File: src/rtl/cpu_types_pkg.sv
// Shared CPU-side types: word width, RAM handshake states and the arbiter FSM encoding.
package cpu_types_pkg;

  typedef logic [31:0] word_t;

  typedef enum logic [1:0] {
    FREE   = 2'b00,
    BUSY   = 2'b01,
    ACCESS = 2'b10,
    ERROR  = 2'b11
  } ramstate_t;

  typedef enum logic [1:0] {
    IDLE  = 2'b00,
    IGNT  = 2'b01,
    DGNT  = 2'b10,
    FAULT = 2'b11
  } arb_state_t;

  // Bits needed to hold 0..max_val, never narrower than min_w.
  function automatic int cnt_width(input int max_val, input int min_w);
    int w;
    w = $clog2(max_val + 1);
    return (w < min_w) ? min_w : w;
  endfunction

endpackage

File: src/rtl/mem_arbiter.sv
// Single-port RAM arbiter between instruction fetch and data access, with
// starvation guard for instruction requests and a grant-wait watchdog.
//
// state | meaning
// IDLE  | no grant; RAM outputs low; picks the next requester
// IGNT  | instruction read owns the RAM until ACCESS or withdrawal
// DGNT  | data read/write owns the RAM until ACCESS or withdrawal
// FAULT | RAM error or wait timeout; err high, everything quiet until RST
module mem_arbiter
  import cpu_types_pkg::*;
#(
  parameter int STARVE_LIMIT = 4,
  parameter int TIMEOUT      = 255
) (
  input  logic      CLK,
  input  logic      RST,
  input  logic      iREN,
  input  word_t     iaddr,
  input  logic      dREN,
  input  logic      dWEN,
  input  word_t     daddr,
  input  word_t     dstore,
  output logic      ihit,
  output logic      dhit,
  output word_t     iload,
  output word_t     dload,
  output logic      ramREN,
  output logic      ramWEN,
  output word_t     ramaddr,
  output word_t     ramstore,
  input  word_t     ramload,
  input  ramstate_t ramstate,
  output logic      err
);

  localparam int SW = cnt_width(STARVE_LIMIT, 3);
  localparam int WW = cnt_width(TIMEOUT, 1);

  arb_state_t    r_state;
  arb_state_t    w_state_next;
  logic [SW-1:0] r_dstreak;
  logic [WW-1:0] r_wait;

  logic w_dreq;
  logic w_starve;
  logic w_access;
  logic w_stall;

  assign w_dreq   = dREN | dWEN;
  assign w_starve = (r_dstreak == SW'(STARVE_LIMIT)) && iREN;
  assign w_access = (ramstate == ACCESS);
  // The wait value counts completed grant cycles, so the TIMEOUT-th stalled cycle trips it.
  assign w_stall  = (ramstate == ERROR) || (r_wait == WW'(TIMEOUT - 1));

  always_comb begin
    w_state_next = r_state;
    ihit         = 1'b0;
    dhit         = 1'b0;
    iload        = '0;
    dload        = '0;
    ramREN       = 1'b0;
    ramWEN       = 1'b0;
    ramaddr      = '0;
    ramstore     = '0;
    err          = 1'b0;

    case (r_state)
      IDLE: begin
        if (w_dreq && !w_starve) begin
          w_state_next = DGNT;
        end else if (iREN) begin
          w_state_next = IGNT;
        end
      end

      IGNT: begin
        if (!iREN) begin
          w_state_next = IDLE;
        end else begin
          ramREN  = 1'b1;
          ramaddr = iaddr;
          if (w_access) begin
            ihit         = ~RST;
            iload        = RST ? '0 : ramload;
            w_state_next = IDLE;
          end else if (w_stall) begin
            w_state_next = FAULT;
          end
        end
      end

      DGNT: begin
        if (!w_dreq) begin
          w_state_next = IDLE;
        end else begin
          ramaddr  = daddr;
          ramstore = dstore;
          ramWEN   = dWEN;
          ramREN   = dREN & ~dWEN;
          if (w_access) begin
            dhit         = ~RST;
            dload        = RST ? '0 : ramload;
            w_state_next = IDLE;
          end else if (w_stall) begin
            w_state_next = FAULT;
          end
        end
      end

      FAULT: begin
        err = 1'b1;
      end

      default: begin
        w_state_next = IDLE;
      end
    endcase
  end

  always_ff @(posedge CLK) begin
    if (RST) begin
      r_state   <= IDLE;
      r_dstreak <= '0;
      r_wait    <= '0;
    end else begin
      r_state <= w_state_next;

      // Staying in the same grant means another cycle without ACCESS; any other move restarts.
      if ((r_state == IGNT || r_state == DGNT) && (w_state_next == r_state)) begin
        r_wait <= r_wait + WW'(1);
      end else begin
        r_wait <= '0;
      end

      if (ihit) begin
        r_dstreak <= '0;
      end else if (dhit && iREN && (r_dstreak != SW'(STARVE_LIMIT))) begin
        r_dstreak <= r_dstreak + SW'(1);
      end
    end
  end

endmodule

File: config.mk
export PLATFORM = asap7
export DESIGN_NAME = mem_arbiter
export DESIGN_NICKNAME = d
export VERILOG_FILES = /design/src/rtl/cpu_types_pkg.sv /design/src/rtl/mem_arbiter.sv
export SDC_FILE = /design/constraint.sdc
export NUM_CORES = 1
export LEC_CHECK = 0
export BUFFER_PORTS_ARGS = -buffer_cell BUFx3_ASAP7_75t_R
export CORE_MARGIN = 1.5
export CORE_UTILIZATION = 34
export CORNER = TC
export CTS_CLUSTER_SIZE = 40
export DETAILED_ROUTE_END_ITERATION = 10
export PLACE_DENSITY = 0.84
export SETUP_SLACK_MARGIN = 40.0
export SLEW_MARGIN = 20
export SYNTH_ARGS = -nofsm -noshare
export SYNTH_HDL_FRONTEND = slang
export SYNTH_SLANG_ARGS = --single-unit
File: constraint.sdc
# times in ps, capacitances in fF
create_clock -name CLK -period 370 [get_ports CLK]
set_input_delay 74 -clock CLK [delete_from_list [all_inputs] [get_ports CLK]]
set_output_delay 74 -clock CLK [all_outputs]
set_load 10 [all_outputs]
File: asap7_excerpts/config.mk
# Some lines of asap7/config.mk
# The design's config.mk overrides what is set with ?=.
export DONT_USE_CELLS          = *x1p*_ASAP7* *xp*_ASAP7*
export DONT_USE_CELLS          += SDF* ICG*
export IO_PLACER_H             ?= M4
export IO_PLACER_V             ?= M5
export PLACE_DENSITY ?= 0.60
export MIN_ROUTING_LAYER       ?= M2
export MIN_CLK_ROUTING_LAYER   ?= M4
export MAX_ROUTING_LAYER       ?= M7
File: asap7_excerpts/tech.lef
# Some lines of asap7/lef/asap7_tech_1x_201209.lef
LAYER M1
  TYPE ROUTING ;
  DIRECTION VERTICAL ;
  PITCH 0.036 ;
  WIDTH 0.018 ;
END M1
LAYER M2
  TYPE ROUTING ;
  DIRECTION HORIZONTAL ;
  WIDTH 0.018 ;
  PITCH 0.045 0.036 ;
END M2
LAYER M3
  TYPE ROUTING ;
  DIRECTION VERTICAL ;
  PITCH 0.036 ;
  WIDTH 0.018 ;
END M3
LAYER M4
  TYPE ROUTING ;
  DIRECTION HORIZONTAL ;
  PITCH 0.048 ;
  WIDTH 0.024 ;
END M4
LAYER M5
  TYPE ROUTING ;
  DIRECTION VERTICAL ;
  PITCH 0.048 ;
  WIDTH 0.024 ;
END M5
LAYER M6
  TYPE ROUTING ;
  DIRECTION HORIZONTAL ;
  PITCH 0.064 ;
  WIDTH 0.032 ;
END M6
LAYER M7
  TYPE ROUTING ;
  DIRECTION VERTICAL ;
  PITCH 0.064 ;
  WIDTH 0.032 ;
  TYPE ROUTING ;
  DIRECTION VERTICAL ;
END M7
# Some lines of asap7/lef/asap7sc7p5t_28_R_1x_220121a.lef
SITE asap7sc7p5t
  CLASS CORE ;
  SIZE 0.054 BY 0.270 ;
END asap7sc7p5t
File: asap7_excerpts/setRC.tcl
# Some lines of asap7/setRC.tcl
# kohm/um and fF/um, for estimates until the routed wires are extracted.
set_layer_rc -layer M2 -resistance 4.62311E-02 -capacitance 1.84542E-01
set_layer_rc -layer M3 -resistance 3.63251E-02 -capacitance 1.53955E-01
set_layer_rc -layer M4 -resistance 2.03083E-02 -capacitance 1.89434E-01
set_layer_rc -layer M5 -resistance 1.93005E-02 -capacitance 1.71593E-01
set_layer_rc -layer M6 -resistance 1.18619E-02 -capacitance 1.76146E-01
set_layer_rc -layer M7 -resistance 1.25311E-02 -capacitance 1.47030E-01
set_wire_rc -signal -resistance 3.23151E-02 -capacitance 1.73323E-01
set_wire_rc -clock -resistance 5.13971E-02 -capacitance 1.44549E-01
File: asap7_excerpts/cells.lib
/* Excerpt of the cell library that the flow read, with its values unchanged. Cells: for some kinds
   of gate, the type with the most total area after synthesis (run 1). Some cells of the worst setup
   path after layout (run 1) are included. Delay tables are given for some arcs of that path, cut to
   the rows and columns near its slews and loads. The other tables are samples, cut to their first
   index points. Units and nominal conditions, the same in each file, are given once. Everything
   else is left out. */
/* asap7/lib/NLDM/asap7sc7p5t_AO_RVT_TT_nldm_211120.lib.gz */
library (asap7sc7p5t_AO_RVT_TT_nldm_211120) {
  delay_model : table_lookup;
  capacitive_load_unit (1,ff);
  leakage_power_unit : "1pW";
  time_unit : "1ps";
  voltage_unit : "1V";
  nom_temperature : 25;
  nom_voltage : 0.7;
  operating_conditions (PVT_0P7V_25C) {
    process : 1;
    temperature : 25;
    voltage : 0.7;
  }
  cell (AO32x1_ASAP7_75t_R) {
    area : 0.11664;
    leakage_power () {
      value : 118.948;
    }
    pin (Y) {
      direction : output;
      function : "(A1 * A2 * A3) + (B1 * B2)";
    }
    pin (A1) {
      direction : input;
      capacitance : 0.502399;
    }
    pin (A2) {
      direction : input;
      capacitance : 0.416872;
    }
    pin (A3) {
      direction : input;
      capacitance : 0.465327;
    }
    pin (B1) {
      direction : input;
      capacitance : 0.443051;
    }
    pin (B2) {
      direction : input;
      capacitance : 0.401133;
    }
  }
}
/* asap7/lib/NLDM/asap7sc7p5t_INVBUF_RVT_TT_nldm_220122.lib.gz */
library (asap7sc7p5t_INVBUF_RVT_TT_nldm_211120) {
  lu_table_template (delay_template_7x7_x1) {
    variable_1 : input_net_transition;
    variable_2 : total_output_net_capacitance;
  }
  cell (BUFx2_ASAP7_75t_R) {
    area : 0.0729;
    leakage_power () {
      value : 136.426;
    }
    pin (Y) {
      direction : output;
      function : "A";
    }
    pin (A) {
      direction : input;
      capacitance : 0.534279;
    }
  }
  cell (BUFx4f_ASAP7_75t_R) {
    area : 0.11664;
    pin (Y) {
      direction : output;
      function : "A";
      timing () {
        related_pin : "A";
        timing_sense : positive_unate;
        timing_type : combinational;
        cell_rise (delay_template_7x7_x1) {
          index_1 ("10, 20");
          index_2 ("2.88, 5.76, 11.52, 23.04");
          values ( \
            "18.1406, 21.4667, 27.5154, 39.1462", \
            "21.4466, 24.7324, 30.7449, 42.3014" \
          );
        }
      }
    }
    pin (A) {
      direction : input;
      capacitance : 1.00419;
    }
  }
  cell (INVx2_ASAP7_75t_R) {
    area : 0.05832;
    pin (Y) {
      direction : output;
      function : "!A";
      timing () {
        related_pin : "A";
        timing_sense : negative_unate;
        timing_type : combinational;
        cell_rise (delay_template_7x7_x1) {
          index_1 ("20, 40, 80");
          index_2 ("2.88, 5.76");
          values ( \
            "14.8192, 20.7805", \
            "20.0835, 27.8112", \
            "27.2426, 38.1003" \
          );
        }
      }
    }
    pin (A) {
      direction : input;
      capacitance : 1.19281;
    }
  }
}
/* asap7/lib/NLDM/asap7sc7p5t_SEQ_RVT_TT_nldm_220123.lib */
library (asap7sc7p5t_SEQ_RVT_TT_nldm_220123) {
  lu_table_template (delay_template_7x7) {
    variable_1 : input_net_transition;
    variable_2 : total_output_net_capacitance;
  }
  cell (DFFHQNx1_ASAP7_75t_R) {
    area : 0.2916;
    leakage_power () {
      value : 229.737;
    }
    pin (QN) {
      direction : output;
      function : "IQN";
      timing () {
        related_pin : "CLK";
        timing_sense : non_unate;
        timing_type : rising_edge;
        cell_fall (delay_template_7x7) {
          index_1 ("20, 40");
          index_2 ("1.44, 2.88");
          values ( \
            "55.6394, 63.9543", \
            "61.2689, 69.5821" \
          );
        }
      }
    }
    pin (CLK) {
      direction : input;
      capacitance : 0.474736;
    }
    pin (D) {
      direction : input;
      capacitance : 0.558822;
    }
    ff (IQN,IQNN) {
      clocked_on : "CLK";
      next_state : "!D";
    }
  }
}
/* asap7/lib/NLDM/asap7sc7p5t_SIMPLE_RVT_TT_nldm_211120.lib.gz */
library (asap7sc7p5t_SIMPLE_RVT_TT_nldm_211120) {
  lu_table_template (delay_template_7x7_x1) {
    variable_1 : input_net_transition;
    variable_2 : total_output_net_capacitance;
  }
  power_lut_template (power_template_7x7_x1) {
    variable_1 : input_transition_time;
    variable_2 : total_output_net_capacitance;
  }
  cell (AND2x2_ASAP7_75t_R) {
    area : 0.08748;
    leakage_power () {
      value : 149.786;
    }
    pin (Y) {
      direction : output;
      function : "(A * B)";
      internal_power () {
        related_pin : "B";
        rise_power (power_template_7x7_x1) {
          index_1 ("5, 10");
          index_2 ("1.44, 2.88, 5.76");
          values ( \
            "0.175097, 0.183024, 0.191141", \
            "0.171715, 0.179555, 0.187858" \
          );
        }
      }
    }
    pin (A) {
      direction : input;
      capacitance : 0.483326;
    }
    pin (B) {
      direction : input;
      capacitance : 0.526322;
    }
  }
  cell (AND3x4_ASAP7_75t_R) {
    area : 0.20412;
    pin (Y) {
      direction : output;
      function : "(A * B * C)";
      timing () {
        related_pin : "C";
        timing_sense : positive_unate;
        timing_type : combinational;
        cell_rise (delay_template_7x7_x1) {
          index_1 ("20, 40");
          index_2 ("2.88, 5.76");
          values ( \
            "31.2124, 35.4305", \
            "34.5504, 38.8005" \
          );
        }
      }
    }
    pin (A) {
      direction : input;
      capacitance : 0.994911;
    }
    pin (B) {
      direction : input;
      capacitance : 0.952843;
    }
    pin (C) {
      direction : input;
      capacitance : 0.984791;
    }
  }
  cell (NAND2x1_ASAP7_75t_R) {
    area : 0.08748;
    leakage_power () {
      value : 91.2355;
    }
    pin (Y) {
      direction : output;
      function : "(!A) + (!B)";
    }
    pin (A) {
      direction : input;
      capacitance : 0.990183;
    }
    pin (B) {
      direction : input;
      capacitance : 0.990331;
    }
  }
}
### Cells and area after synthesis (run 1), for the excerpt's cell types

Cells by type
* AND2x2: number 100, area of all instances 8.748 sq um
* AO32x1: number 35, area of all instances 4.082 sq um
* DFFHQNx1: number 13, area of all instances 3.791 sq um
* BUFx2: number 20, area of all instances 1.458 sq um
* NAND2x1: number 8, area of all instances 0.700 sq um
* other types (19): number 62, area of all instances 5.992 sq um
* total: number 238, area of all instances 24.771 sq um

### Cell delays on the worst setup path of the routed design (run 1)

Loads are pin plus wire capacitance. Wire resistance can move a delay away from a plain table lookup.

* kind: reg2out
* clock arrival at the launching flip-flop: 42.8 ps

Arcs
* DFFHQNx1: arc CLK->QN, edges rise->fall, wire delay to the input 0.0 ps, input transition 27.0 ps, load capacitance 1.96 fF, cell delay 60.6 ps, output arrival 103.4 ps
* INVx2: arc A->Y, edges fall->rise, wire delay to the input 0.2 ps, input transition 29.3 ps, load capacitance 3.44 fF, cell delay 18.4 ps, output arrival 122.0 ps
* AND3x4: arc C->Y, edges rise->rise, wire delay to the input 0.4 ps, input transition 22.5 ps, load capacitance 2.80 fF, cell delay 31.4 ps, output arrival 153.8 ps
* AND4x2: arc B->Y, edges rise->rise, wire delay to the input 0.2 ps, input transition 14.8 ps, load capacitance 8.04 fF, cell delay 53.7 ps, output arrival 207.7 ps
* BUFx12f: arc A->Y, edges rise->rise, wire delay to the input 0.4 ps, input transition 47.2 ps, load capacitance 7.64 fF, cell delay 26.4 ps, output arrival 234.5 ps
* AND2x2: arc B->Y, edges rise->rise, wire delay to the input 2.2 ps, input transition 14.5 ps, load capacitance 1.26 fF, cell delay 21.9 ps, output arrival 258.7 ps
* BUFx4f: arc A->Y, edges rise->rise, wire delay to the input 0.1 ps, input transition 11.0 ps, load capacitance 11.37 fF, cell delay 25.7 ps, output arrival 284.6 ps

* arrival time: 288.0 ps
* required time: 296.0 ps
* setup slack: 8.0 ps

==> results of run 1 <==
-- per-stage QoR --
stage          hold slack (ps)  cells
6_report                  43.2    571
5_1_grt                   41.1    571
4_1_cts                   41.1    556
3_5_place_dp              70.7    550
3_3_place_gp              70.5    550
2_1_floorplan             68.6    238
-- state kept, by name (all words and copies together), names as in the netlist --
register   count
r_dstreak      3
r_state        2
r_wait         8
-- area by class of cell --
| cell class | count | area, um^2 |
|---|---|---|
| fillers | 289 | 12.4 |
| flip-flops and latches | 13 | 3.79 |
| repair buffers | 289 | 31.4 |
| clock buffers | 4 | 0.423 |
| multi-input cells | 193 | 20.6 |
| inverters | 10 | 0.467 |
| well taps | 62 | 1.81 |
-- routing by layer --
metal	vias up	part of all wire
M7	-	0
M3	458	0.46
M2	1941	0.28
M6	0	0
M1	1385	-
M4	185	0.16
M5	0	0.10
-- worst min path at each step --
stage               depth (start not counted)       from         end
floorplan                                   2  r_wait[6]   r_wait[6]
global placement                            2  r_wait[3]   r_wait[3]
detailed placement                          2  r_wait[4]   r_wait[4]
CTS                                         2        RST  r_state[0]
global route                                2        RST  r_state[1]
finish                                      2        RST  r_state[0]
-- layout by cell type, fill, tap and decap left out, drive strengths merged, types with 7 or more instances in the layout --
master	instances
INV	10
DFFHQN	13
AO32	35
AND3	8
BUF	293
AND2	100
NAND2	8
AND4	7
-- repair_timing --
action / in CTS / in global routing
hold endpoints to repair: 0 / 0
endpoints found under the setup margin: 131 / 131
gates resized for setup: 55 / 106
gates cloned: 0 / 8
setup buffers: 2 / 7
pin swaps: 0 / 18
-- cells by family (layout without fill, tap and decap cells) --
group	after synthesis	count (layout)	share of synthesized area
and+or+nand+nor	137	137	0.497
AOI/OAI and AO/OA	52	52	0.238
buffers and inverters	32	303	0.0859
DFF	13	13	0.153
xor gates and xnor gates	4	4	0.0259
-- power breakdown --
part	total (mW)	internal (mW)	switching [mW]
Sequential	0.0445	0.0429	0.00154
Clock	0.0344	0.0196	0.0148
Combinational	0.201	0.0862	0.115
-- worst max-delay path, cell delays in order (launching register included) --
cell and delay [ps]:
DFFHQNx1 61, INVx2 18, AND3x4 31, AND4x2 54, BUFx12f 26, AND2x2 22, BUFx4f 26
==> results.tsv, run 1 <==
stage	metric	value	unit
worst_setup_path	CP endpoint kind	primary output	
placed_design	DP HPWL	1210	um
timing	RSZ-0062 raised after global routing	true	
pwr	leakage	89.4	nW
run	max-cap viol count	0	
clock_network	CTS tree	done	
placed_design	Post-DP Area	49.7	um^2
timing	Final Max Slew Viols	0	
global_route	grt M4 use	0.0883	
die	die area	133	um^2
synth	post-synthesis net count	373	
run_status	status	completed	
clock_network	clock-pin slew on the worst setup and hold paths	27	ps
final_layout	Diodes inserted	0	
global_route	total congestion overflow	0	
clock_network	H-tree levels	1	
synth	Synth cell types	24	
die	# IOs	268	
routing	DR vias	3969	
clock_network	hold-fix buffers at CTS	0	
global_route	global-route wire length before repair	2050	um
die	Die Span X	11.5	um
routing	M3 WL	790	um
die	num rows	31	
timing	relative slew slack	0.688	
worst_setup_path	critical path capture point	iload[13]	
clock_network	TritonCTS Buffers	3	
synth	Cell Area, Synth	24.8	um^2
routing	M4 wire length	269	um
routing	WL final	1700	um
routing	initial DRC count	121	
die	core area	71.0	um^2
routing	M2 wire length	470	um
synth	Mapped Avg Cell Area	0.104	um^2
worst_setup_path	WP data required	296	ps
worst_setup_path	worst reg2reg endpoint	r_wait[3]	
timing	Final WS setup	8.04	ps
pwr	total power	0.280	mW
worst_setup_path	Worst Path Max Fanout	9	
synth	most common cell in the netlist	AND2x2	
global_route	Top Usage Layer GRT	M3	
synth	largest area contributor in the netlist	AND2x2	
worst_setup_path	reg2reg setup slack	82	ps
global_route	pin count of the biggest net entering global routing	67	
worst_setup_path	Critical Path AT	288	ps
final_layout	Finished Cell Area	58.6	um^2
placed_design	pre-CTS setup slack	33.0	ps
worst_setup_path	critical path startpoint category	flop	
worst_hold_path	Hold Crit Class	in2reg	
timing	Worst-Margin Slew	100	ps
clock_network	Clk Tree Root Cell	BUFx2	
synth	sequential cell area fraction in the yosys report	0.153	
routing	Via density	6.95	
synth	Yosys reg bits	13	
synth	Async SR Flop Fraction	0	
timing	final hold viol count	0	
synth	ys flop type	DFFHQNx1	
clock_network	deepest clock path buffer count	2	
final_layout	final core utilization	0.825	
worst_setup_path	R2R cell count	6	
timing	setup_tns	0	ps
global_route	GRT Total Usage	0.122	
worst_setup_path	Critical R2R Launch	r_state[1]	
placed_design	IO Port Bufs	267	
synth	share of Yosys cell area claimed by the top area cell type	0.353	
timing	maximum clock rate	2.76	GHz
synth	top cells by count, synth	AND2x2, AO32x1, BUFx2	
clock_network	clock latency on the worst-skew pair	43	ps
timing	final setup fails	0	
timing	minimum clock period	362	ps
routing	DRC Markers	0	
routing	total iterations of the first detailed-routing run	4	
routing	average wire per standard cell	2.98	um
synth	synth warn	1	
final_layout	Layout area overhead	136	%
worst_setup_path	WS Path Type	reg2out	
final_layout	fraction of layout cells with a size suffix above 1	0.861	
timing	Max Clock Skew	3.32	ps
global_route	M2 GRT Util	0.214	
pwr	power per cell area	4780	mW/mm^2
timing	Period Utilization, post-route	0.978	
pwr	worst vdd rail ir drop	1.53	mV
global_route	vias in the first global route	3385	
die	Die Y	11.5	um
die	Initial Util	0.349	
routing	Detail Route Antenna Nets	0	
final_layout	nets@finish	645	
clock_network	clock sink count	13	
synth	Gate Count Post-Synth	238	
global_route	routing usage on M3	0.227	
synth	top cells by area, synth	AND2x2, AO32x1, DFFHQNx1	
worst_setup_path	CP Launch Point	r_state[0]	
placed_design	GP Congestion	0.574	
Note: power is estimated with default switching activity, not from simulation.
==> run 2: changes to the inputs <==
--- a/config.mk
+++ b/config.mk
@@ -6,12 +6,14 @@
 export NUM_CORES = 1
 export LEC_CHECK = 0
 export BUFFER_PORTS_ARGS = -buffer_cell BUFx3_ASAP7_75t_R
+export CELL_PAD_IN_SITES_DETAIL_PLACEMENT = 1
+export CELL_PAD_IN_SITES_GLOBAL_PLACEMENT = 1
 export CORE_MARGIN = 1.5
-export CORE_UTILIZATION = 34
+export CORE_UTILIZATION = 21
 export CORNER = TC
 export CTS_CLUSTER_SIZE = 40
 export DETAILED_ROUTE_END_ITERATION = 10
-export PLACE_DENSITY = 0.84
+export PLACE_DENSITY = 0.86
 export SETUP_SLACK_MARGIN = 40.0
 export SLEW_MARGIN = 20
 export SYNTH_ARGS = -nofsm -noshare
==> results.tsv, run 2 (same netlist as run 1, synthesis figures left out) <==
stage	metric	value	unit	change
clock_network	Clk Tree Root Cell	BUFx4		
timing	Max Clock Skew	1.96	ps	-1.37 ps
pwr	sequential share of power	0.124		-0.035
die	Die Y	13.9	um	+20%
pwr	Switching Fraction	0.423		-0.0449
clock_network	H-tree levels	1		unchanged
timing	Final Max Slew Viols	0		unchanged
die	Die Span X	13.9	um	+20%
final_layout	most frequent cells in the layout	BUFx3, BUFx12f, AND2x4, BUFx6f, BUFx4f		
routing	Detail Route Antenna Nets	0		unchanged
global_route	total congestion overflow	0		unchanged
routing	total iterations of the first detailed-routing run	6		+2
final_layout	Diodes inserted	0		unchanged
placed_design	GP Congestion	0.604		+5.2%
clock_network	clock sink count	13		unchanged
run	max-cap viol count	0		unchanged
routing	Via density	7.09		+2.0%
global_route	GRT Total Usage	0.107		-0.0146
die	# IOs	268		unchanged
pwr	combinational fraction of design power	0.761		+0.043
placed_design	IO Port Bufs	267		unchanged
final_layout	commonest non-fill, non-tap cell in the layout	BUFx3		
routing	WL final	2280	um	+34%
timing	final setup fails	21		+21
die	core area	114	um^2	+60%
timing	Period Utilization, post-route	1.02		+0.0379
pwr	leakage	130	nW	+45%
final_layout	Reg area	3.79	um^2	unchanged
worst_setup_path	critical path startpoint category	flop		
final_layout	Largest Register	r_wait		
timing	Final WS setup	-5.97	ps	-14.0 ps
timing	Worst-Margin Slew	91.2	ps	-8.79 ps
run_status	status	finished, violations left		
clock_network	clock-pin slew on the worst setup and hold paths	19	ps	-8 ps
pwr	power per cell area	4860	mW/mm^2	+1.7%
final_layout	nets@finish	660		+2.3%
pwr	clock network fraction of design power	0.115		-0.008
clock_network	hold-fix buffers at CTS	0		unchanged
global_route	pin count of the biggest net entering global routing	39		-42%
clock_network	CTS tree	done		
final_layout	fraction of layout cells with a size suffix above 1	0.866		+0.00590
global_route	vias in the first global route	3943		+16%
final_layout	Layout area overhead	201	%	
clock_network	deepest clock path buffer count	2		unchanged
final_layout	max reg flops	8		unchanged
die	Initial Util	0.218		-0.131
worst_setup_path	Critical Path AT	302	ps	+14 ps
routing	initial DRC count	97		-20%
timing	setup_tns	-52.2	ps	-52.2 ps
final_layout	Fillers	774		+170%
final_layout	multi-input logic area	23.7	um^2	+15%
worst_setup_path	WP data required	296	ps	about the same
routing	DR vias	4267		+7.5%
routing	average wire per standard cell	3.79	um	+27%
placed_design	DP HPWL	1240	um	+2.3%
pwr	worst vdd rail ir drop	2.28	mV	+49%
routing	DRC Markers	0		unchanged
die	num rows	39		+26%
placed_design	pre-CTS setup slack	31.9	ps	-1.14 ps
timing	minimum clock period	376	ps	+14.0 ps
worst_setup_path	WS Path Type	reg2out		
timing	RSZ-0062 raised after global routing	true		
timing	maximum clock rate	2.66	GHz	-3.7%
clock_network	clock latency on the worst-skew pair	50	ps	+7 ps
worst_setup_path	Worst Path Max Fanout	9		unchanged
worst_hold_path	Hold Crit Class	in2reg		
timing	relative slew slack	0.715		+0.0275
clock_network	TritonCTS Buffers	3		unchanged
timing	final hold viol count	0		unchanged
final_layout	top flop regs	r_wait (8), r_dstreak (3), r_state (2)		
run_status	failing checks	setup timing		
worst_setup_path	CP endpoint kind	primary output		
die	die area	192	um^2	+44%
pwr	Int Power	0.209	mW	+40%
global_route	global-route wire length before repair	2560	um	+25%
pwr	switching power of the nets	0.153	mW	+17%
## run 2: stage by stage
| stage | instances | utilization | area [um^2] | hold slack, ps | power [mW] |
|---|---|---|---|---|---|
| CTS | 593 | 0.566 | 64.3 | 37.2 | 0.326 |
| global placement | 566 | 0.442 | 50.2 | 70.3 | 0.226 |
| finish | 602 | 0.656 | 74.6 | 40.1 | 0.362 |
| detailed placement | 566 | 0.442 | 50.2 | 71.4 | 0.227 |
| floorplan | 238 | - | 25.7 | 68.6 | 0.160 |
| global route | 602 | 0.656 | 74.6 | 39.2 | 0.368 |
## run 2: worst paths after layout
| check | from | endpoint | slack (ps) | cells past startpoint |
|---|---|---|---|---|
| max | r_state[1] | ramaddr[19] | -6 | 6 |
| min | RST | r_state[0] | 40 | 2 |
| min reg2reg | r_wait[3] | r_wait[3] | 73 | 2 |
| max reg2reg | r_state[1] | r_wait[6] | 34 | 9 |
## run 2: power groups by stage
stage               sequential (mW)  combinational (mW)  clock (mW)
floorplan                    0.0458               0.115           0
global placement             0.0464               0.179           0
detailed placement           0.0465               0.181           0
CTS                          0.0447               0.240      0.0408
global route                 0.0449               0.280      0.0427
finish                       0.0449               0.276      0.0416
## run 2: critical path, stage by stage (launching register included)
cell	delay [ps]
DFFHQNx1	73
INVx2	16
OA211x2	47
BUFx6f	24
BUFx16f	21
AO32x2	39
BUFx6f	24
## run 2: layer usage
metal / part of all wire / track usage / wire, um / vias up
M6: 0 / 0 / 0 / 0
M7: 0 / 0 / 0 / -
M3: 0.48 / 0.209 / 1100 / 477
M2: 0.29 / 0.193 / 666 / 2151
M1: - / - / - / 1415
M4: 0.11 / 0.0467 / 262 / 224
M5: 0.11 / 0.0791 / 250 / 0
## run 2: what timing repair did
action	in CTS	in global routing
gates resized for setup	251	159
setup buffers	14	6
pin swaps	7	29
endpoints found under the setup margin	131	132
gates cloned	9	3
## run 2: cell type report
| class | count | share of cell area |
|---|---|---|
| repair buffers | 304 | 0.588 |
| multi-input cells | 193 | 0.318 |
| flip-flops and latches | 13 | 0.0508 |
| well taps | 78 | 0.0305 |
| clock buffers | 4 | 0.00684 |
| inverters | 10 | 0.00625 |
==> run 3: changes to the inputs <==
--- a/config.mk
+++ b/config.mk
@@ -8,6 +8,7 @@
 export BUFFER_PORTS_ARGS = -buffer_cell BUFx3_ASAP7_75t_R
 export CELL_PAD_IN_SITES_DETAIL_PLACEMENT = 1
 export CELL_PAD_IN_SITES_GLOBAL_PLACEMENT = 1
+export CORE_ASPECT_RATIO = 0.7
 export CORE_MARGIN = 1.5
 export CORE_UTILIZATION = 21
 export CORNER = TC
==> results.tsv, run 3 (same netlist as run 1, synthesis figures left out) <==
stage	metric	value	unit	change
routing	DR vias	4146		-2.8%
worst_hold_path	Hold Crit Class	in2reg		
timing	Worst-Margin Slew	88.0	ps	-3.19 ps
routing	WL final	2080	um	-8.7%
worst_setup_path	delay of the slowest critical-path stage	66	ps	-7 ps
timing	Final WS setup	-4.27	ps	+1.71 ps
run	max-cap viol count	0		unchanged
routing	average wire per standard cell	3.45	um	-8.9%
timing	minimum clock period	374	ps	-1.71 ps
worst_setup_path	critical path startpoint category	flop		
clock_network	deepest clock path buffer count	2		unchanged
clock_network	CTS tree	done		
worst_setup_path	Stages on worst setup path	7		+1
routing	initial DRC count	85		-12%
die	die area	193	um^2	+0.55%
timing	setup_tns	-18.6	ps	+33.6 ps
run_status	status	finished, violations left		
worst_setup_path	Critical Path AT	300	ps	-2 ps
die	core area	115	um^2	+1.5%
placed_design	Post-DP Area	49.8	um^2	-0.81%
timing	relative slew slack	0.725		+0.00997
worst_setup_path	CP cell instances	INVx2, BUFx3, OR3x1, NOR2x2, BUFx6f, AND2x2, BUFx6f		
routing	DRC Markers	0		unchanged
timing	final setup fails	20		-4.8%
die	Die Y	12.1	um	-13%
worst_setup_path	Top delay family on crit path	simple AND/OR/NAND/NOR gates		
worst_setup_path	CP Launch Point	r_state[0]		
routing	Via density	6.88		-3.0%
clock_network	clock-pin slew on the worst setup and hold paths	19	ps	about the same
worst_setup_path	Critical R2R Launch	r_state[1]		
run_status	failing checks	setup timing		
clock_network	clock sink count	13		unchanged
worst_setup_path	Critical-path top delay cell	DFFHQNx2		
clock_network	clock latency on the worst-skew pair	50	ps	about the same
clock_network	hold-fix buffers at CTS	0		unchanged
worst_setup_path	reg2reg setup slack	78	ps	+44 ps
timing	Max Clock Skew	2.48	ps	+0.520 ps
final_layout	max reg flops	8		unchanged
final_layout	Reg area	3.81	um^2	+0.38%
clock_network	TritonCTS Buffers	3		unchanged
final_layout	commonest non-fill, non-tap cell in the layout	BUFx3		
pwr	leakage	142	nW	+9.7%
placed_design	pre-CTS setup slack	14.7	ps	-17.2 ps
global_route	GRT Total Usage	0.0986		-0.00852
placed_design	DP HPWL	1230	um	-0.53%
clock_network	Clk Tree Root Cell	BUFx4		
worst_setup_path	CP endpoint kind	primary output		
global_route	total congestion overflow	0		unchanged
final_layout	non-filler instance count after layout	603		+0.17%
global_route	global-route wire length before repair	2400	um	-6.2%
final_layout	fraction of layout cells with a size suffix above 1	0.870		+0.00323
final_layout	final core utilization	0.677		+0.0209
final_layout	Finished Cell Area	78.1	um^2	+4.8%
global_route	vias in the first global route	3879		-1.6%
placed_design	IO Port Bufs	267		unchanged
pwr	total power	0.354	mW	-2.2%
worst_setup_path	Worst Path Max Fanout	9		unchanged
final_layout	top flop regs	r_wait (8), r_dstreak (3), r_state (2)		
worst_setup_path	R2R cell count	8		-1
worst_setup_path	CP most frequent cell	BUFx6f		
timing	Period Utilization, post-route	1.01		-0.00462
timing	Fin Hold WS	36.3	ps	-3.77 ps
final_layout	Fillers	797		+3.0%
pwr	worst vdd rail ir drop	1.40	mV	-39%
final_layout	nets@finish	673		+2.0%
die	num rows	33		-15%
die	Die Span X	16.0	um	+15%
final_layout	multi-input logic area	24.6	um^2	+3.9%
worst_setup_path	WP data required	296	ps	about the same
timing	Final Max Slew Viols	0		unchanged
pwr	power per cell area	4530	mW/mm^2	-6.6%
timing	final hold viol count	0		unchanged
timing	RSZ-0062 raised after global routing	true		
die	# IOs	268		unchanged
clock_network	H-tree levels	1		unchanged
worst_setup_path	worst reg2reg endpoint	r_wait[2]		
routing	Detail Route Antenna Nets	0		unchanged
die	Initial Util	0.215		-0.00330
worst_setup_path	WS Path Type	reg2out		
final_layout	Diodes inserted	0		unchanged
routing	total iterations of the first detailed-routing run	4		-2
final_layout	Layout area overhead	215	%	
final_layout	most frequent cells in the layout	BUFx3, BUFx12f, AND2x4, BUFx6f		
worst_setup_path	crit path buf inv count	4		unchanged
final_layout	Largest Register	r_wait		
worst_setup_path	critical path capture point	dload[31]		
placed_design	Cells after DPL	554		-2.1%
placed_design	GP Congestion	0.569		-5.8%
global_route	pin count of the biggest net entering global routing	39		unchanged
timing	maximum clock rate	2.67	GHz	+0.46%
==> run 3: cell types whose count changed in the layout (fill, tap and decap cells not counted), moves of 6 or more <==
cell     change
BUFx6f      +24
AND2x4       +6
BUFx4f      -31
AND2x2       -6
BUFx12f     +12
==> run 3: power breakdown <==
| part | total, mW | switching, mW | internal (mW) | leakage, nW |
|---|---|---|---|---|
| combinational | 0.269 | 0.133 | 0.136 | 139 |
| clock | 0.0409 | 0.0150 | 0.0259 | 0.665 |
| sequential | 0.0444 | 0.00126 | 0.0432 | 2.91 |
| total | 0.354 | 0.149 | 0.205 | 142 |
==> run 3: area by class of cell <==
class,count,share of cell area
timing repair buffer,312,0.599
tap,66,0.0246
clock buffer,4,0.00653
inverter,10,0.00634
sequential,13,0.0487
multi-input combinational,198,0.315
==> run 3: per-layer routing <==
| metal | global-route usage | wire length (um) | vias up |
|---|---|---|---|
| M1 | - | - | 1456 |
| M2 | 0.192 | 686 | 2122 |
| M3 | 0.177 | 911 | 410 |
| M4 | 0.0574 | 279 | 158 |
| M5 | 0.0604 | 204 | 0 |
| M6 | 0 | 0 | 0 |
| M7 | 0 | 0 | - |
==> run 3: worst min-delay path by stage <==
stage                         start         end  slack (ps)  depth (start not counted)
after floorplan           r_wait[6]   r_wait[6]          69                          2
after global placement    r_wait[6]   r_wait[6]          71                          2
after detailed placement  r_wait[4]   r_wait[4]          72                          2
after CTS                       RST  r_state[0]          34                          2
after global routing            RST  r_state[0]          35                          2
final                           RST  r_state[0]          36                          2
==> run 3: worst reg2reg max path, delay by kind of cell, from the launching register on <==
| family | cells | stage delay (ps) |
|---|---|---|
| AND/OR/NAND/NOR | 1 | 42 |
| flip-flops | 1 | 56 |
| buffers and inverters | 4 | 78 |
| AO/OA/AOI/OAI | 3 | 105 |
==> run 3: repair_timing <==
action                                  CTS  global route
gates resized for setup                 200           265
pin swaps                                22            52
gates cloned                              6            10
setup buffers                            14            15
hold endpoints to repair                  0             0
endpoints found under the setup margin  131           131
